--- src/rtl/scaler_pkg.sv ---
// Shared scaler definitions: configuration FSM encoding, default scale constant
// and small arithmetic helpers used by the vertical scaler configuration logic.
package scaler_pkg;

    localparam int unsigned LINE_STEP_DEFAULT = 32'd4096;

    typedef enum logic [1:0] {
        ST_IDLE    = 2'd0,
        ST_CHECK   = 2'd1,
        ST_PENDING = 2'd2
    } cfg_state_e;

    function automatic logic [15:0] sat_inc16(input logic [15:0] value);
        if (value == 16'hFFFF) begin
            sat_inc16 = 16'hFFFF;
        end else begin
            sat_inc16 = value + 16'd1;
        end
    endfunction

    function automatic logic in_range16(
        input logic [15:0] value,
        input logic [15:0] lo,
        input logic [15:0] hi
    );
        in_range16 = (value >= lo) && (value <= hi);
    endfunction

endpackage

--- src/rtl/scaler_v_cfg.sv ---
// Vertical scaler configuration port: accepts a step/line-size offer, checks it,
// and applies it only at an input frame start. Also tracks input frame statistics.
module scaler_v_cfg
    import scaler_pkg::*;
#(
    parameter int unsigned LINE_IN_SIZE_MAX = 32'd1024,
    parameter int unsigned LINE_STEP        = LINE_STEP_DEFAULT,
    parameter int unsigned STEP_MIN         = 32'd1024,
    parameter int unsigned STEP_MAX         = 32'd16384
) (
    input  logic        clk,
    input  logic        rst_n,
    input  logic [15:0] cfg_step,
    input  logic [15:0] cfg_line_size,
    input  logic        cfg_valid,
    output logic        cfg_ready,
    input  logic        cfg_cancel,
    input  logic        de_i,
    input  logic        hs_i,
    input  logic        vs_i,
    output logic [15:0] v_scale_step,
    output logic [15:0] v_scale_line_size,
    output logic        cfg_applied,
    output logic        cfg_err,
    output logic [15:0] frame_cnt,
    output logic [15:0] frame_lines
);

    localparam logic [15:0] RST_STEP  = 16'(LINE_STEP);
    localparam logic [15:0] RST_SIZE  = 16'(LINE_IN_SIZE_MAX - 32'd1);
    localparam logic [15:0] STEP_LO   = 16'(STEP_MIN);
    localparam logic [15:0] STEP_HI   = 16'(STEP_MAX);

    cfg_state_e  state_r;
    cfg_state_e  state_nxt_s;
    logic        cfg_ready_r;
    logic [15:0] shadow_step_r;
    logic [15:0] shadow_size_r;
    logic [15:0] act_step_r;
    logic [15:0] act_size_r;
    logic        applied_r;
    logic        err_r;
    logic [15:0] line_cnt_r;
    logic [15:0] frame_cnt_r;
    logic [15:0] frame_lines_r;
    logic        seen_frame_r;

    logic        transfer_s;
    logic        frame_start_s;
    logic        line_start_s;
    logic        legal_s;
    logic        apply_s;
    logic        reject_s;
    logic        discard_s;

    assign transfer_s    = cfg_valid && cfg_ready_r;
    assign frame_start_s = de_i && vs_i;
    assign line_start_s  = de_i && hs_i && !vs_i;
    assign legal_s       = in_range16(shadow_step_r, STEP_LO, STEP_HI) &&
                           (shadow_size_r <= RST_SIZE);

    // Next-state and one-cycle action decode for the configuration FSM
    always_comb begin
        state_nxt_s = state_r;
        apply_s     = 1'b0;
        reject_s    = 1'b0;
        discard_s   = 1'b0;
        case (state_r)
            ST_IDLE: begin
                if (transfer_s) begin
                    state_nxt_s = ST_CHECK;
                end else begin
                    state_nxt_s = ST_IDLE;
                end
            end
            ST_CHECK: begin
                // A frame start seen here is deliberately ignored; the offer is not yet vetted.
                if (legal_s) begin
                    state_nxt_s = ST_PENDING;
                end else begin
                    state_nxt_s = ST_IDLE;
                    reject_s    = 1'b1;
                end
            end
            ST_PENDING: begin
                if (cfg_cancel) begin
                    state_nxt_s = ST_IDLE;
                    discard_s   = 1'b1;
                end else if (frame_start_s) begin
                    state_nxt_s = ST_IDLE;
                    apply_s     = 1'b1;
                end else begin
                    state_nxt_s = ST_PENDING;
                end
            end
            default: begin
                state_nxt_s = ST_IDLE;
            end
        endcase
    end

    // FSM state and registered ready flag
    always_ff @(posedge clk or negedge rst_n) begin
        if (!rst_n) begin
            state_r     <= ST_IDLE;
            cfg_ready_r <= 1'b1;
        end else begin
            state_r     <= state_nxt_s;
            cfg_ready_r <= (state_nxt_s == ST_IDLE);
        end
    end

    // Shadow capture on transfer; cleared when the offer is rejected, cancelled or consumed
    always_ff @(posedge clk or negedge rst_n) begin
        if (!rst_n) begin
            shadow_step_r <= 16'd0;
            shadow_size_r <= 16'd0;
        end else if (transfer_s) begin
            shadow_step_r <= cfg_step;
            shadow_size_r <= cfg_line_size;
        end else if (reject_s || discard_s || apply_s) begin
            shadow_step_r <= 16'd0;
            shadow_size_r <= 16'd0;
        end else begin
            shadow_step_r <= shadow_step_r;
            shadow_size_r <= shadow_size_r;
        end
    end

    // Active configuration and status pulses
    always_ff @(posedge clk or negedge rst_n) begin
        if (!rst_n) begin
            act_step_r <= RST_STEP;
            act_size_r <= RST_SIZE;
            applied_r  <= 1'b0;
            err_r      <= 1'b0;
        end else begin
            if (apply_s) begin
                act_step_r <= shadow_step_r;
                act_size_r <= shadow_size_r;
            end else begin
                act_step_r <= act_step_r;
                act_size_r <= act_size_r;
            end
            applied_r <= apply_s;
            err_r     <= reject_s;
        end
    end

    // Input frame statistics: line counter, completed-frame line count and frame counter
    always_ff @(posedge clk or negedge rst_n) begin
        if (!rst_n) begin
            line_cnt_r    <= 16'd0;
            frame_cnt_r   <= 16'd0;
            frame_lines_r <= 16'd0;
            seen_frame_r  <= 1'b0;
        end else if (frame_start_s) begin
            // The first frame start has no completed frame behind it.
            frame_lines_r <= seen_frame_r ? line_cnt_r : 16'd0;
            frame_cnt_r   <= frame_cnt_r + 16'd1;
            line_cnt_r    <= 16'd1;
            seen_frame_r  <= 1'b1;
        end else if (line_start_s) begin
            line_cnt_r    <= sat_inc16(line_cnt_r);
        end else begin
            line_cnt_r    <= line_cnt_r;
        end
    end

    assign cfg_ready         = cfg_ready_r;
    assign v_scale_step      = act_step_r;
    assign v_scale_line_size = act_size_r;
    assign cfg_applied       = applied_r;
    assign cfg_err           = err_r;
    assign frame_cnt         = frame_cnt_r;
    assign frame_lines       = frame_lines_r;

endmodule
--- config.mk ---
export PLATFORM = asap7
export DESIGN_NAME = scaler_v_cfg
export DESIGN_NICKNAME = d
export VERILOG_FILES = /design/src/rtl/scaler_pkg.sv /design/src/rtl/scaler_v_cfg.sv
export SDC_FILE = /design/constraint.sdc
export NUM_CORES = 1
export LEC_CHECK = 0
export ABC_CLOCK_PERIOD_IN_PS = 240
export BUFFER_PORTS_ARGS = -buffer_cell BUFx4_ASAP7_75t_R
export CORE_UTILIZATION = 40
export CORNER = BC
export DETAILED_ROUTE_END_ITERATION = 8
export HOLD_SLACK_MARGIN = 3.0
export PLACE_DENSITY = 0.64
export SLEW_MARGIN = 20
export SYNTH_ARGS = -nofsm -noshare
export SYNTH_HDL_FRONTEND = slang
export SYNTH_SLANG_ARGS = --single-unit
--- constraint.sdc ---
# times in ps, capacitances in fF
create_clock -name clk -period 240 [get_ports clk]
set_input_delay 24 -clock clk [delete_from_list [all_inputs] [get_ports clk]]
set_output_delay 24 -clock clk [all_outputs]
set_load 2 [all_outputs]
; ---- Word-level counts from Yosys, hierarchy flattened
; Index checks and enable logic that the tools add are counted.
[classes]
mux = 19
eq_ne = 3
n_reduce_logical = 13
n_addsub = 2
magnitude_cmp = 3
[op_table]
columns = op, n
row1 = two-way mux 16 bit, 7
row2 = adder 16 x 1 -> 16 bit (second input constant), 2
row3 = == test 16 bit (second input constant), 1
row4 = >= comparator 16 x 11 -> 1 bit (second input constant), 1
row5 = less-or-equal comparator 16 x 10 -> 1 bit (second input constant), 1
row6 = less-or-equal comparator 16 x 15 -> 1 bit (second input constant), 1
row7 = two-way mux 1 bit, 8
row8 = logical AND 1 bit, 6
row9 = two-way mux 2 bit, 3
row10 = case mux 2 bit (3 select lines), 1
row11 = logical NOT 2 bit, 2
row12 = nonzero test 2 bit, 2
row13 = == test 2 x 1 -> 1 bit (second input constant), 1
row14 = == test 2 bit (second input constant), 1
row15 = logical OR 1 bit, 2
row16 = logical NOT 1 bit, 1
[word_totals]
input_bits = 39
regBits = 118
output_inout_bits = 67
word_cells = 52

; ---- Logic depth before layout (Yosys ltp)
; Gate-level depths: netlist of the first run.
[depth]
word_depth = 9
depth_mapped = 6
ltp_nobuf = 5

; ---- Worst setup path before layout of the first run
; OpenSTA, ideal clock, no wires.
[synth_timing]
kind = register to register
from = register line_cnt_r[0]
to = register line_cnt_r[9]
t_required_ps = 225.1
setup_ps = 14.9
path_stages_with_launch = 7
synth_period_minus_slack_ps = 212.5
n_path_buf = 1
setup_slack_ps = 27.5
arrival_time_ps = 197.6
path_cell_list = DFFASRHQNx1 > OR4x1 > OR3x1 > NOR3x1 > BUFx3 > AO21x1 > AO32x1
[synth_between]
elab_chain_cells = 4
word_cells_on_any_way = 5
classes_between = 1 x add/sub / 1 x eq/ne / 3 x mux
[synth_lines]
columns = item, line
row1 = start: declaration, scaler_v_cfg.sv:43  ; logic [15:0] line_cnt_r;
row2 = start signal: assignment, scaler_v_cfg.sv:164  ; line_cnt_r <= sat_inc16(line_cnt_r);
row3 = start signal: assignment, scaler_v_cfg.sv:166  ; line_cnt_r <= line_cnt_r;
row4 = adder 16 x 1 -> 16 bit or == test 16 bit (tied branches), "scaler_pkg.sv:17, scaler_pkg.sv:14"
row5 = two-way mux 16 bit (*), scaler_pkg.sv:14  ; if (value == 16'hFFFF) begin
row6 = two-way mux 16 bit (*), scaler_v_cfg.sv:163  ; end else if (line_start_s) begin
row7 = two-way mux 16 bit (*), scaler_v_cfg.sv:157  ; end else if (frame_start_s) begin
; Mark *: on every way between the ends. The rest lies on a longest branch, timed or not. The select of a mux whose other input is x is not followed.
; A chain may end at the register's enable or synchronous reset.

; ---- Final worst setup path of the first run
[layout_timing]
from = register shadow_step_r[13]
to = register shadow_step_r[3]
[layout_between]
elab_chain_cells = 8
word_cells_on_any_way = 9
classes_between = 2 x order compare / 2 x mux / 5 x reduce/logical
[layout_lines]
columns = item, line
row1 = start: declaration, scaler_v_cfg.sv:37  ; logic [15:0] shadow_step_r;
row2 = start signal: assignment, scaler_v_cfg.sv:119  ; shadow_step_r <= cfg_step;
row3 = start signal: assignment, scaler_v_cfg.sv:125  ; shadow_step_r <= shadow_step_r;
row4 = >= comparator 16 x 11 -> 1 bit or less-or-equal comparator 16 x 15 -> 1 bit (tied branches), scaler_pkg.sv:26  ; in_range16 = (value >= lo) && (value <= hi);
row5 = logical AND 1 bit (*), scaler_pkg.sv:26
row6 = logical AND 1 bit (*), scaler_v_cfg.sv:59  ; assign legal_s = in_range16(shadow_step_r, STEP_LO, STEP_HI) &&
row7 = two-way mux 1 bit (*), scaler_v_cfg.sv:78  ; if (legal_s) begin
row8 = two-way mux 1 bit (*), scaler_v_cfg.sv:68  ; case (state_r)
row9 = logical OR 1 bit (*) (2 in a row), scaler_v_cfg.sv:121  ; end else if (reject_s || discard_s || apply_s) begin
row10 = nonzero test 2 bit (no line) (*), -
; Mark *: on every way between the ends. The rest lies on a longest branch, timed or not.

==> results summary, run 1 <==
The synthesized netlist devotes 17.47% of its cell area to compound gates. The worst register-to-register path has a depth of 6. In this run the critical register-to-register path is captured at shadow_step_r[3]$_DFFE_PN0P_. Summing the sequential cell areas from Yosys gives a little under three fifths of the chip area. The critical path capture point is shadow_step_r[3]$_DFFE_PN0P_.

The part of the cycle the worst path needs is 96.81%. The count of final hold-check violations is 0. The worst max-slew margin expressed relative to the limit came out at 67.02%. The deepest level of the CTS H-tree is 4. The core occupancy in the finished layout is a little under three fifths. The most critical setup path has its startpoint at shadow_step_r[13]$_DFFE_PN0P_. The buffers inserted during post-CTS setup optimization is 0. Measured along the y axis, the die boundary spans 16.04 um. The CTS sink count is between 100 and 150. The wire length of the first global-routing pass is 2693 um. The clock passes through at most 2 buffers.

Counting every instance in the synthesized netlist gives 523. The leakage power came out at 54.25 nW. The internal reg-to-reg setup slack came out at 8 ps.

The worst setup path is captured at a flip-flop. The critical path data required time came out at 285 ps. The total of max-cap violations came out at 0. After synthesis, the cell types taking the most area are DFFASRHQNx1_ASAP7_75t_R, INVx1_ASAP7_75t_R, OA21x2_ASAP7_75t_R, AO32x1_ASAP7_75t_R, NAND2x1_ASAP7_75t_R. The peak fanout along the critical path is 25. The number of antenna repair diodes is 0. The arrival time at the worst endpoint is 278 ps. The number of fillers in the final layout is 990. The max-slew violation count came out at 0.

TritonCTS created 17 clock buffers. The total negative setup slack came out at 0 ps. The residual antenna-violating net count after detailed routing came out at 0.

For this run, the post-layout net count is 897. The starting DRC count in detailed routing is 147. The total of warnings raised by yosys came out at 1.

The flow ran to the end, and the final reports show no timing, DRC or antenna violations. By area, the combinational part of the netlist is dominated by compound AO/OA/AOI/OAI gates. The overall die width came out at about 16 um. The area of the multi-input gates is between 20 and 30 um^2. The total routing resource utilization after global routing is roughly 8%. The congestion estimate from routability-driven global placement came to 0.5422. The detailed router used layers up to and including M5. The synthesized netlist devotes 0% of its cell area to adder and majority cells.

The post-CTS clock slew at the launch and capture registers of the worst setup and hold paths came out at 10 ps. Setup repair after global routing left no endpoint under its margin. The aggregate global routing overflow is 0. The number of global-route vias before repair is 5,645.

The distinct cell type count after synthesis came out at 28. The launching element type of the critical path is a flip-flop. TritonCTS built the clock tree. The final-report setup violation count is 0. The average wire per cell in the routed design is 1.700 um. After detailed routing, the M3 layer carries 852 um of wire.

The HPWL after detailed placement is about 1200 um. Using the TritonRoute via totals, the vias-per-cell ratio works out to roughly 6.1. The share of cells above drive strength 1 is 37.36%. The worst hold path belongs to the class in -> reg.

The total M4 wirelength after detailed routing is 126 um. The count of port buffers added during placement came out at 105. The iteration count of the initial detailed-routing pass is 4.

The mean post-synth cell area is roughly 0.15 um^2. The number of vias after detailed routing is 5,884. The worst setup path is of the reg -> reg kind. The M2 wire length is approximately 610 um. The initial core utilization is 40.92%.

After floorplanning, the core was sized to cover 192.6 um^2. The simple-gate portion of the synthesized area came out at 13.80%. The total of flip-flops plus latches after synthesis came out at 118.

Among all cell types in the netlist, the one instantiated most often is INVx1_ASAP7_75t_R. The area enclosed by the die boundary came out at 257.2 um^2. The post-route clock skew is about 8 ps. The slew at the pin with the worst max-slew slack is 105.5 ps.

The buffer cell driving the clock tree root is BUFx4_ASAP7_75t_R. After synthesis, the share of flip-flops with an asynchronous set or reset is 100.0%. The leading register cell type out of synthesis is DFFASRHQNx1_ASAP7_75t_R.

The cell area after technology mapping is 78.81 um^2. Entering global routing, the biggest net connects 40 pins. By count the netlist is led by INVx1_ASAP7_75t_R, DFFASRHQNx1_ASAP7_75t_R, OA21x2_ASAP7_75t_R. The floorplan has between 50 and 60 rows. The post-synthesis xor/xnor area fraction is between 2 and 3%. The post-synthesis to final-layout area growth is 39.89%. The routed wire length came out at between 1500 and 2000 um. The total power divided by cell area is between 20,000 and 25,000 nW/um^2. The count of pins on the block boundary came out at between 100 and 150. Summed over its instances, the top area cell type makes up 56.76% of the synthesized netlist area. The residual DRC count is 0. Derived from the worst setup path, the maximum achievable clock frequency is around 4300 MHz. The time the worst path needs with I/O delays and setup is 232.4 ps. The maximum ir drop on the vdd rail is 7440 uV. The startpoint of the lowest-slack register-to-register path is shadow_step_r[13]$_DFFE_PN0P_. The clock latency of the later-clocked register in the worst-skew pair came out at 64 ps. The largest total area in the synthesized netlist belongs to DFFASRHQNx1_ASAP7_75t_R. The flip-flop and latch area came out at 44.73 um^2.
## layout by cell type (no fill, tap or decap), types with 22 or more instances in the layout
cell                       n
TIEHIx1_ASAP7_75t_R      118
NAND2x1_ASAP7_75t_R       38
OR3x1_ASAP7_75t_R         35
OA21x2_ASAP7_75t_R        40
BUFx4_ASAP7_75t_R        106
BUFx2_ASAP7_75t_R        105
AO32x1_ASAP7_75t_R        34
OAI21x1_ASAP7_75t_R       22
DFFASRHQNx1_ASAP7_75t_R  118
INVx1_ASAP7_75t_R        119
## critical path: stages (launching register included)
cell	delay, ps
DFFASRHQNx1_ASAP7_75t_R	48
AND4x1_ASAP7_75t_R	29
AND4x1_ASAP7_75t_R	23
AO32x1_ASAP7_75t_R	26
AO31x2_ASAP7_75t_R	39
AO32x1_ASAP7_75t_R	28
BUFx2_ASAP7_75t_R	14
## worst min path at each step
stage / cells past startpoint / start / end / slack [ps]
after CTS: 3 / rst_n / v_scale_line_size[14]$_DFFE_PN0P_ / 4
after global routing: 3 / cfg_valid / shadow_size_r[8]$_DFFE_PN0P_ / 8
after floorplan: 0 / rst_n / cfg_ready$_DFF_PN1_ / -2
after global placement: 1 / frame_lines[7]$_DFFE_PN0P_ / frame_lines[7]$_DFFE_PN0P_ / 38
final: 3 / cfg_valid / shadow_size_r[7]$_DFFE_PN0P_ / 8
after detailed placement: 1 / frame_lines[4]$_DFFE_PN0P_ / frame_lines[4]$_DFFE_PN0P_ / 38
## state kept, by name, indices dropped and copies added, names as in the netlist, 2 cells and up
signal             flops
state_r                2
shadow_step_r         16
frame_lines           16
frame_cnt             16
v_scale_line_size     16
line_cnt_r            16
shadow_size_r         16
v_scale_step          16
## where the power goes
part	internal, W	switching, W
registers	0.000811	0.000102
logic	0.000443	0.000344
clock network	0.000595	0.000304
total	0.00185	0.000750
## through the flow
step / area [um^2] / total power, W / hold WS [ps] / setup WS (ps) / instances
after global routing: 110.2 / 0.002681 / 7.881 / 1.947 / 972
after global placement: 97.20 / 0.001628 / 37.98 / 22.84 / 837
final: 110.2 / 0.002599 / 8.424 / 7.647 / 972
after detailed placement: 97.20 / 0.001638 / 38.18 / 18.86 / 837
after floorplan: 83.92 / 0.001359 / -1.792 / 27.51 / 640
after CTS: 109.7 / 0.002614 / 4.009 / 13.79 / 964
## per-layer routing
layer	GRT usage, %	vias up
M7	0	-
M1	-	2259
M6	0	0
M4	2.283	70
M3	16.23	312
M5	2.590	0
M2	17.81	3243
## cell type report
cell class / count / area share, %
tap: 102 / 2.698
clock inverter: 5 / 0.3439
sequential: 118 / 40.58
multi-input combinational: 260 / 24.43
tie: 118 / 4.682
timing repair buffer: 224 / 17.95
clock buffer: 26 / 4.603
inverter: 119 / 4.722
## kinds of logic after synthesis
logic type | count (synthesis)
xor+xnor | 14
other cells | 1
flops | 118
compound gates | 126
buf+inv | 144
simple gates | 120
## what timing repair did
item | CTS | global route
hold buffers | 96 | 8
resized for setup | 0 | 0
endpoints found under the hold margin | 88 | 12
No activity file was read; power rests on OpenSTA's default activity.
==> inputs of run 2 (changes only) <==
--- a/config.mk
+++ b/config.mk
@@ -12,6 +12,7 @@
 export DETAILED_ROUTE_END_ITERATION = 8
 export HOLD_SLACK_MARGIN = 3.0
 export PLACE_DENSITY = 0.64
+export SETUP_SLACK_MARGIN = 10.0
 export SLEW_MARGIN = 20
 export SYNTH_ARGS = -nofsm -noshare
 export SYNTH_HDL_FRONTEND = slang
==> run 2 against run 1 <==
  * Non-clock buffer count unchanged
  * Sequential share of layout area shrank 0.086 points
  * First-iteration DRC count is 4.1% higher
  * Sequential power is essentially flat
  * Setup slack better by 11 ps
  * Clock power barely moved
  * Critical path type unchanged
  * Routed wire length up 0.97%
  * Combinational power rose by 1%
  * Global-route usage did not move
  * Via count grew 0.88%
  * Fmax rose by 4.9%
  * Cell count grew 0.10%
==> results summary, run 2 (same netlist as run 1, synthesis figures left out) <==
The maximum number of pins on one net before global-route repair is 40 (unchanged). The internal reg-to-reg setup slack came out at 19 ps (was 8 ps). The clock latency of the later-clocked register in the worst-skew pair came out at 64 ps (about the same). The launch instance of the worst min-delay path is cfg_valid (unchanged).

The worst max-slew margin expressed relative to the limit came out at 66.63% (was 67.02%). The number of vias after detailed routing came to 5,936 (was 5,884). The count of port buffers added during placement is 105 (unchanged). The total power divided by cell area came out at 23,610 nW/um^2 (was 23,580 nW/um^2). The time the worst path needs with I/O delays and setup came out at 221.4 ps (was 232.4 ps).

The type of the worst setup path is reg -> reg (unchanged). The total power came out at 0.002608 W (was 0.002599 W). The clock buffer count from CTS is 17 (unchanged). The max-slew violation count came out at 0 (unchanged). The post-CTS clock slew at the launch and capture registers of the worst setup and hold paths is 11 ps (was 10 ps). The hold path endpoint is shadow_size_r[4]$_DFFE_PN0P_ (was shadow_size_r[7]$_DFFE_PN0P_). The commonest non-fill, non-tap cell in the layout is INVx1_ASAP7_75t_R (unchanged). The nature of the critical path endpoint is a flip-flop (unchanged).

The worst hold path stage count came out at 3 (unchanged). The maximum ir drop on the vdd rail is 7447 uV (was 7440 uV). The starting DRC count in detailed routing came to 153 (was 147). The wire length of the first global-routing pass came out at 2693 um (unchanged). The count of final hold-check violations is 0 (unchanged).

The count of pins on the block boundary came out at 106 (unchanged). The post-synthesis to final-layout area growth came out at 40.19% (was 39.89%). The terminus of the critical flop-to-flop path is frame_cnt[15]$_DFFE_PN0P_ (was shadow_step_r[3]$_DFFE_PN0P_). The peak fanout along the critical path is 10 (was 25). The aggregate global routing overflow was 0 (unchanged). The cell area reported after detailed placement came to 97.20 um^2 (unchanged). The total negative setup slack is 0 ps (unchanged). The share of cells above drive strength 1 came to 37.43% (was 37.36%). The routed wire length came to 1668 um (was 1652 um).

The number of global-route vias before repair is 5,645 (unchanged). The CTS sink count came out at 118 (unchanged). The area enclosed by the die boundary came out at 257.2 um^2 (unchanged). The detailed-route vias per instance is 6.101 (was 6.053). The sum of net half-perimeters after detailed placement is 1163 um (unchanged). The cell area after layout was 110.5 um^2 (was 110.2 um^2). The part of the cycle the worst path needs came out at 92.26% (was 96.81%). The post-route clock skew was 7.893 ps (was 8.216 ps). The minimum hold slack came out at 9.193 ps (was 8.424 ps). The worst-case clock buffer depth is 2 (unchanged). The number of standard-cell rows in the floorplan is 51 (unchanged).

The logic depth of the worst register-to-register path is 5 (was 6). The average wire per cell in the routed design was 1.714 um (was 1.700 um). Highest-count cells in the layout ignoring fill and taps: INVx1_ASAP7_75t_R, DFFASRHQNx1_ASAP7_75t_R, TIEHIx1_ASAP7_75t_R (unchanged). The deepest level of the CTS H-tree is 4 (unchanged). The final net count is 898 (was 897). The overall die width is 16.04 um (unchanged). The residual antenna-violating net count after detailed routing came out at 0 (unchanged). The total of max-cap violations is 0 (unchanged). The buffer cell driving the clock tree root is BUFx4_ASAP7_75t_R (unchanged).

The buffers inserted during post-CTS setup optimization is 0 (unchanged). The total routing resource utilization after global routing is 7.939% (unchanged). The core box area was 192.6 um^2 (unchanged). The iteration count of the initial detailed-routing pass is 4 (unchanged). The final-report setup violation count is 0 (unchanged). The CTS tree was done (unchanged). The launching instance or port of the critical path is frame_cnt[0]$_DFFE_PN0P_ (was shadow_step_r[13]$_DFFE_PN0P_). The leakage power is 54.32 nW (was 54.25 nW). The final weighted congestion in routability-driven placement is 0.5422 (unchanged). Unrepaired setup endpoints after global routing: false (unchanged). The number of gates resized after cts is 0 (unchanged).

The launching element type of the critical path is a flip-flop (unchanged). The achievable clock frequency is 4516 MHz (was 4304 MHz). Outcome: complete, no violations (unchanged). The residual DRC count came out at 0 (unchanged). The height of the die came out at 16.04 um (unchanged). The slew at the pin with the worst max-slew slack came out at 106.8 ps (was 105.5 ps). The critical path data required time is 288 ps (was 285 ps). The initial core utilization is 40.92% (unchanged). The startpoint of the lowest-slack register-to-register path was frame_cnt[0]$_DFFE_PN0P_ (was shadow_step_r[13]$_DFFE_PN0P_). The arrival time at the worst endpoint is 269 ps (was 278 ps). The worst hold path class is in -> reg (unchanged). The number of antenna repair diodes came out at 0 (unchanged).
## run 2: cell types whose count changed in the layout (fill, tap and decap cells not counted)
cell,delta
AO31x2_ASAP7_75t_R,+1
## run 2: worst max path at each step
stage / to / slack (ps) / cells after the start
floorplan: line_cnt_r[9]$_DFFE_PN0P_ / 28 / 6
global placement: frame_cnt[15]$_DFFE_PN0P_ / 23 / 5
detailed placement: frame_cnt[15]$_DFFE_PN0P_ / 19 / 5
CTS: frame_cnt[15]$_DFFE_PN0P_ / 14 / 5
global route: frame_cnt[15]$_DFFE_PN0P_ / 12 / 5
finish: frame_cnt[15]$_DFFE_PN0P_ / 19 / 5
## run 2: routing by layer
metal,up-vias,GRT usage [%],wire [um]
M3,337,16.23,862
M2,3269,17.81,613
M4,66,2.283,134
M1,2264,-,-
M6,0,0,0
M5,0,2.590,58
M7,-,0,0
## run 2: power breakdown
part | internal [W] | switching (W) | leakage (nW)
Clock | 0.000595 | 0.000305 | 5.03
Combinational | 0.000445 | 0.000350 | 36.4
Sequential | 0.000811 | 0.000102 | 12.8
Total | 0.00185 | 0.000757 | 54.3
## run 2: repair_timing
| item | CTS | global route |
|---|---|---|
| hold buffers | 96 | 8 |
| endpoints found under the hold margin | 88 | 12 |
| endpoints found under the setup margin | 0 | 24 |
## run 2: critical path, stage by stage, from the launching register on
cell and delay [ps]:
DFFASRHQNx1_ASAP7_75t_R 48, OR2x2_ASAP7_75t_R 22, OR5x1_ASAP7_75t_R 41, OR3x1_ASAP7_75t_R 45, OR5x1_ASAP7_75t_R 42, XNOR2x1_ASAP7_75t_R 10
## run 2: per-stage QoR
step,util (%),setup WS [ps],instances
4_1_cts,56.94,13.79,964
2_1_floorplan,-,27.51,640
6_report,57.36,18.56,973
3_5_place_dp,50.47,18.86,837
3_3_place_gp,50.47,22.84,837
5_1_grt,57.36,12.09,973
## run 2: cell type report
class	instances	area, um^2
clock inverters	5	0.3791
clock buffers	26	5.074
tie cells	118	5.161
flip-flops and latches	118	44.73
inverters	119	5.205
fillers	989	82.11
repair buffers	224	19.79
well taps	102	2.974
multi-input cells	261	27.16
==> inputs of run 3 (changes only) <==
--- a/config.mk
+++ b/config.mk
@@ -5,12 +5,12 @@
 export SDC_FILE = /design/constraint.sdc
 export NUM_CORES = 1
 export LEC_CHECK = 0
-export ABC_CLOCK_PERIOD_IN_PS = 240
+export ABC_CLOCK_PERIOD_IN_PS = 225
 export BUFFER_PORTS_ARGS = -buffer_cell BUFx4_ASAP7_75t_R
 export CORE_UTILIZATION = 40
 export CORNER = BC
 export DETAILED_ROUTE_END_ITERATION = 8
-export HOLD_SLACK_MARGIN = 3.0
+export HOLD_SLACK_MARGIN = 15.0
 export PLACE_DENSITY = 0.64
 export SETUP_SLACK_MARGIN = 10.0
 export SLEW_MARGIN = 20
==> constraint.sdc (replaced) <==
# times in ps, capacitances in fF
create_clock -name clk -period 225 [get_ports clk]
set_input_delay 22.5 -clock clk [delete_from_list [all_inputs] [get_ports clk]]
set_output_delay 22.5 -clock clk [all_outputs]
set_load 2 [all_outputs]
==> run 3 against run 2 <==
  * Routed wire length increased by 4.5%
  * Clock power decreased by 4.3%
  * Combinational power increased by 5.2%
  * Via count increased by 3.3%
  * Sequential share of layout area decreased by 0.47 points
  * Hold slack improved by 9.2 ps
  * Sequential power increased by 6.6%
  * First-iteration DRC count increased by 12%
  * Critical path type unchanged
  * Setup slack improved by 0.45 ps
  * Power increased by 2.4%
  * Largest cell class unchanged
==> results summary, run 3 (same netlist as run 1, synthesis figures left out) <==
Outcome: complete, no violations (unchanged). The core box area came out at 192.6 um^2 (unchanged). The startpoint of the lowest-slack register-to-register path is line_cnt_r[5]$_DFFE_PN0P_ (was frame_cnt[0]$_DFFE_PN0P_). The average wire per cell in the routed design came out at 1.754 um (was 1.714 um). The time the worst path needs with I/O delays and setup is 206.0 ps (was 221.4 ps). The number of global-route vias before repair is 5,769 (was 5,645). The worst-case clock buffer depth is 2 (unchanged). The cell area after layout came out at 111.8 um^2 (was 110.5 um^2). The starting DRC count in detailed routing came out at 171 (was 153). The routing usage on M3 was 16.89% (was 16.23%). The residual DRC count came out at 0 (unchanged).

The post-synthesis to final-layout area growth is 41.83% (was 40.19%). The height of the die came to 16.04 um (unchanged). The clock buffer count from CTS is 17 (unchanged). The worst max-slew margin expressed relative to the limit came to 32.91% (was 66.63%).

The number of fillers in the final layout is 963 (was 989). The net switching power figure is 0.0008103 W (was 0.0007575 W). The deepest level of the CTS H-tree is 4 (unchanged). The leakage power was 55.46 nW (was 54.32 nW). The minimum hold slack is 18.36 ps (was 9.193 ps). The area of the multi-input gates came out at 27.40 um^2 (was 27.16 um^2). The slew at the pin with the worst max-slew slack came to 214.7 ps (was 106.8 ps). The residual antenna-violating net count after detailed routing is 0 (unchanged). The CTS sink count came out at 118 (unchanged).

The total routing resource utilization after global routing came out at 8.314% (was 7.939%). The total negative setup slack is 0 ps (unchanged). The arrival time at the worst endpoint is 251 ps (was 269 ps). The max-slew violation count came out at 0 (unchanged).

The maximum number of pins on one net before global-route repair came out at 54 (was 40). The overall die width is 16.04 um (unchanged). The part of the cycle the worst path needs came out at 91.55% (was 92.26%). The achievable clock frequency came to 4855 MHz (was 4516 MHz). The worst hold path class is in -> reg (unchanged). The post-CTS clock slew at the launch and capture registers of the worst setup and hold paths is 11 ps (about the same).

The critical path data required time is 270 ps (was 288 ps). The total of max-cap violations is 0 (unchanged). The wire length of the first global-routing pass is 2794 um (was 2693 um). The post-route clock skew is 3.650 ps (was 7.893 ps). The launch instance of the worst min-delay path is cfg_step[4] (was cfg_valid). The number of antenna repair diodes came out at 0 (unchanged). The maximum ir drop on the vdd rail came out at 8816 uV (was 7447 uV). The count of final hold-check violations is 0 (unchanged). The global routing usage on M2 came out at 18.49% (was 17.81%). The final net count came out at 920 (was 898).

The final-report setup violation count is 0 (unchanged). The launching element type of the critical path was a flip-flop (unchanged). The switching power share of the total is 30.33% (was 29.04%). The routed wire length was 1743 um (was 1668 um).

The launching instance or port of the critical path was line_cnt_r[5]$_DFFE_PN0P_ (was frame_cnt[0]$_DFFE_PN0P_). The flip-flop and latch area was 44.73 um^2 (unchanged). The internal power consumption is 0.001861 W (was 0.001851 W). The detailed-route vias per instance is 6.166 (was 6.101).

The commonest non-fill, non-tap cell in the layout is BUFx2_ASAP7_75t_R (was INVx1_ASAP7_75t_R). The number of vias after detailed routing is 6,129 (was 5,936). The CTS tree is done (unchanged). Unrepaired setup endpoints after global routing: false (unchanged). The buffer cell driving the clock tree root is BUFx4_ASAP7_75t_R (unchanged). The clock network fraction of design power was 32.3% (was 34.5%).

The M4 global-route usage came out at 2.283% (unchanged). The area enclosed by the die boundary is 257.2 um^2 (unchanged). The layer carrying the most global-route usage was M2 (unchanged). The share of cells above drive strength 1 came out at 39.01% (was 37.43%).

The iteration count of the initial detailed-routing pass is 4 (unchanged). Highest-count cells in the layout ignoring fill and taps: BUFx2_ASAP7_75t_R, INVx1_ASAP7_75t_R, DFFASRHQNx1_ASAP7_75t_R, TIEHIx1_ASAP7_75t_R, BUFx4_ASAP7_75t_R (was INVx1_ASAP7_75t_R, DFFASRHQNx1_ASAP7_75t_R, TIEHIx1_ASAP7_75t_R). The count of pins on the block boundary is 106 (unchanged). The nature of the critical path endpoint is a flip-flop (unchanged). The clock latency of the later-clocked register in the worst-skew pair was 60 ps (was 64 ps).

The aggregate global routing overflow is 0 (unchanged). The initial core utilization is 40.92% (unchanged). The count of port buffers added during placement is 105 (unchanged). The total power divided by cell area is 23,900 nW/um^2 (was 23,610 nW/um^2).

The sum of net half-perimeters after detailed placement is 1173 um (was 1163 um). The peak fanout along the critical path is 12 (was 10). The type of the worst setup path is reg -> reg (unchanged). The sequential share of power came out at 36.4% (was 35.0%).

The cell area reported after detailed placement is 97.61 um^2 (was 97.20 um^2). The share of power burned in combinational logic is 31.3% (was 30.5%). The final weighted congestion in routability-driven placement was 0.5504 (was 0.5422). The number of standard-cell rows in the floorplan was 51 (unchanged).
==> run 3: repair_timing <==
action	in CTS	in global routing
setup endpoints to repair	1	31
hold buffers	118	0
gates cloned	0	2
pin swaps	0	2
setup buffers	0	3
resized for setup	1	1
endpoints found under the hold margin	96	0
==> run 3: power by group through the flow <==
| stage | Sequential (W) | Combinational (W) | Clock (W) |
|---|---|---|---|
| floorplan | 0.000976 | 0.000474 | 0 |
| global placement | 0.000982 | 0.000763 | 0 |
| detailed placement | 0.000984 | 0.000770 | 0 |
| CTS | 0.000972 | 0.000828 | 0.000875 |
| global route | 0.000983 | 0.000874 | 0.000902 |
| finish | 0.000973 | 0.000836 | 0.000862 |
==> run 3: through the flow <==
step	utilization (%)	cells	worst slack [ps]	power, W
global placement	50.69	841	12.91	0.001745
finish	58.04	994	19.01	0.002671
CTS	57.67	989	10.65	0.002675
floorplan	-	640	12.51	0.001449
detailed placement	50.69	841	8.305	0.001755
global route	58.04	994	12.57	0.002759
==> run 3: area by class of cell <==
class                           count  share of cell area, %
Timing Repair Buffer              245                  19.21
Multi-Input combinational cell    262                  24.51
Inverter                          119                  4.657
Clock inverter                      7                 0.4957
Tie cell                          118                  4.618
Tap cell                          102                  2.661
Sequential cell                   118                  40.02
Clock buffer                       23                  3.822
==> run 3: layer usage <==
layer | part of all wire [%] | routed length, um | up-vias
M1 | - | - | 2307
M2 | 37 | 652 | 3399
M3 | 51 | 884 | 347
M4 | 7.9 | 137 | 76
M5 | 4.0 | 69 | 0
M6 | 0 | 0 | 0
M7 | 0 | 0 | -
==> run 3: final timing paths <==
kind	endpoint	slack (ps)	cells past startpoint
setup / recovery	line_cnt_r[13]$_DFFE_PN0P_	19	5
hold / removal	shadow_step_r[4]$_DFFE_PN0P_	18	5
min in group asynchronous	cfg_ready$_DFF_PN1_	25	6
setup reg to reg	line_cnt_r[13]$_DFFE_PN0P_	19	5
max in group asynchronous	v_scale_line_size[0]$_DFFE_PN1P_	81	6
hold reg to reg	frame_lines[10]$_DFFE_PN0P_	38	1
==> run 3: worst max-delay path, stage by stage (launching register included) <==
cell                     delay [ps]
DFFASRHQNx1_ASAP7_75t_R          53
OR3x1_ASAP7_75t_R                34
OR3x1_ASAP7_75t_R                38
NOR3x2_ASAP7_75t_R               27
OR3x1_ASAP7_75t_R                19
AND3x1_ASAP7_75t_R               18
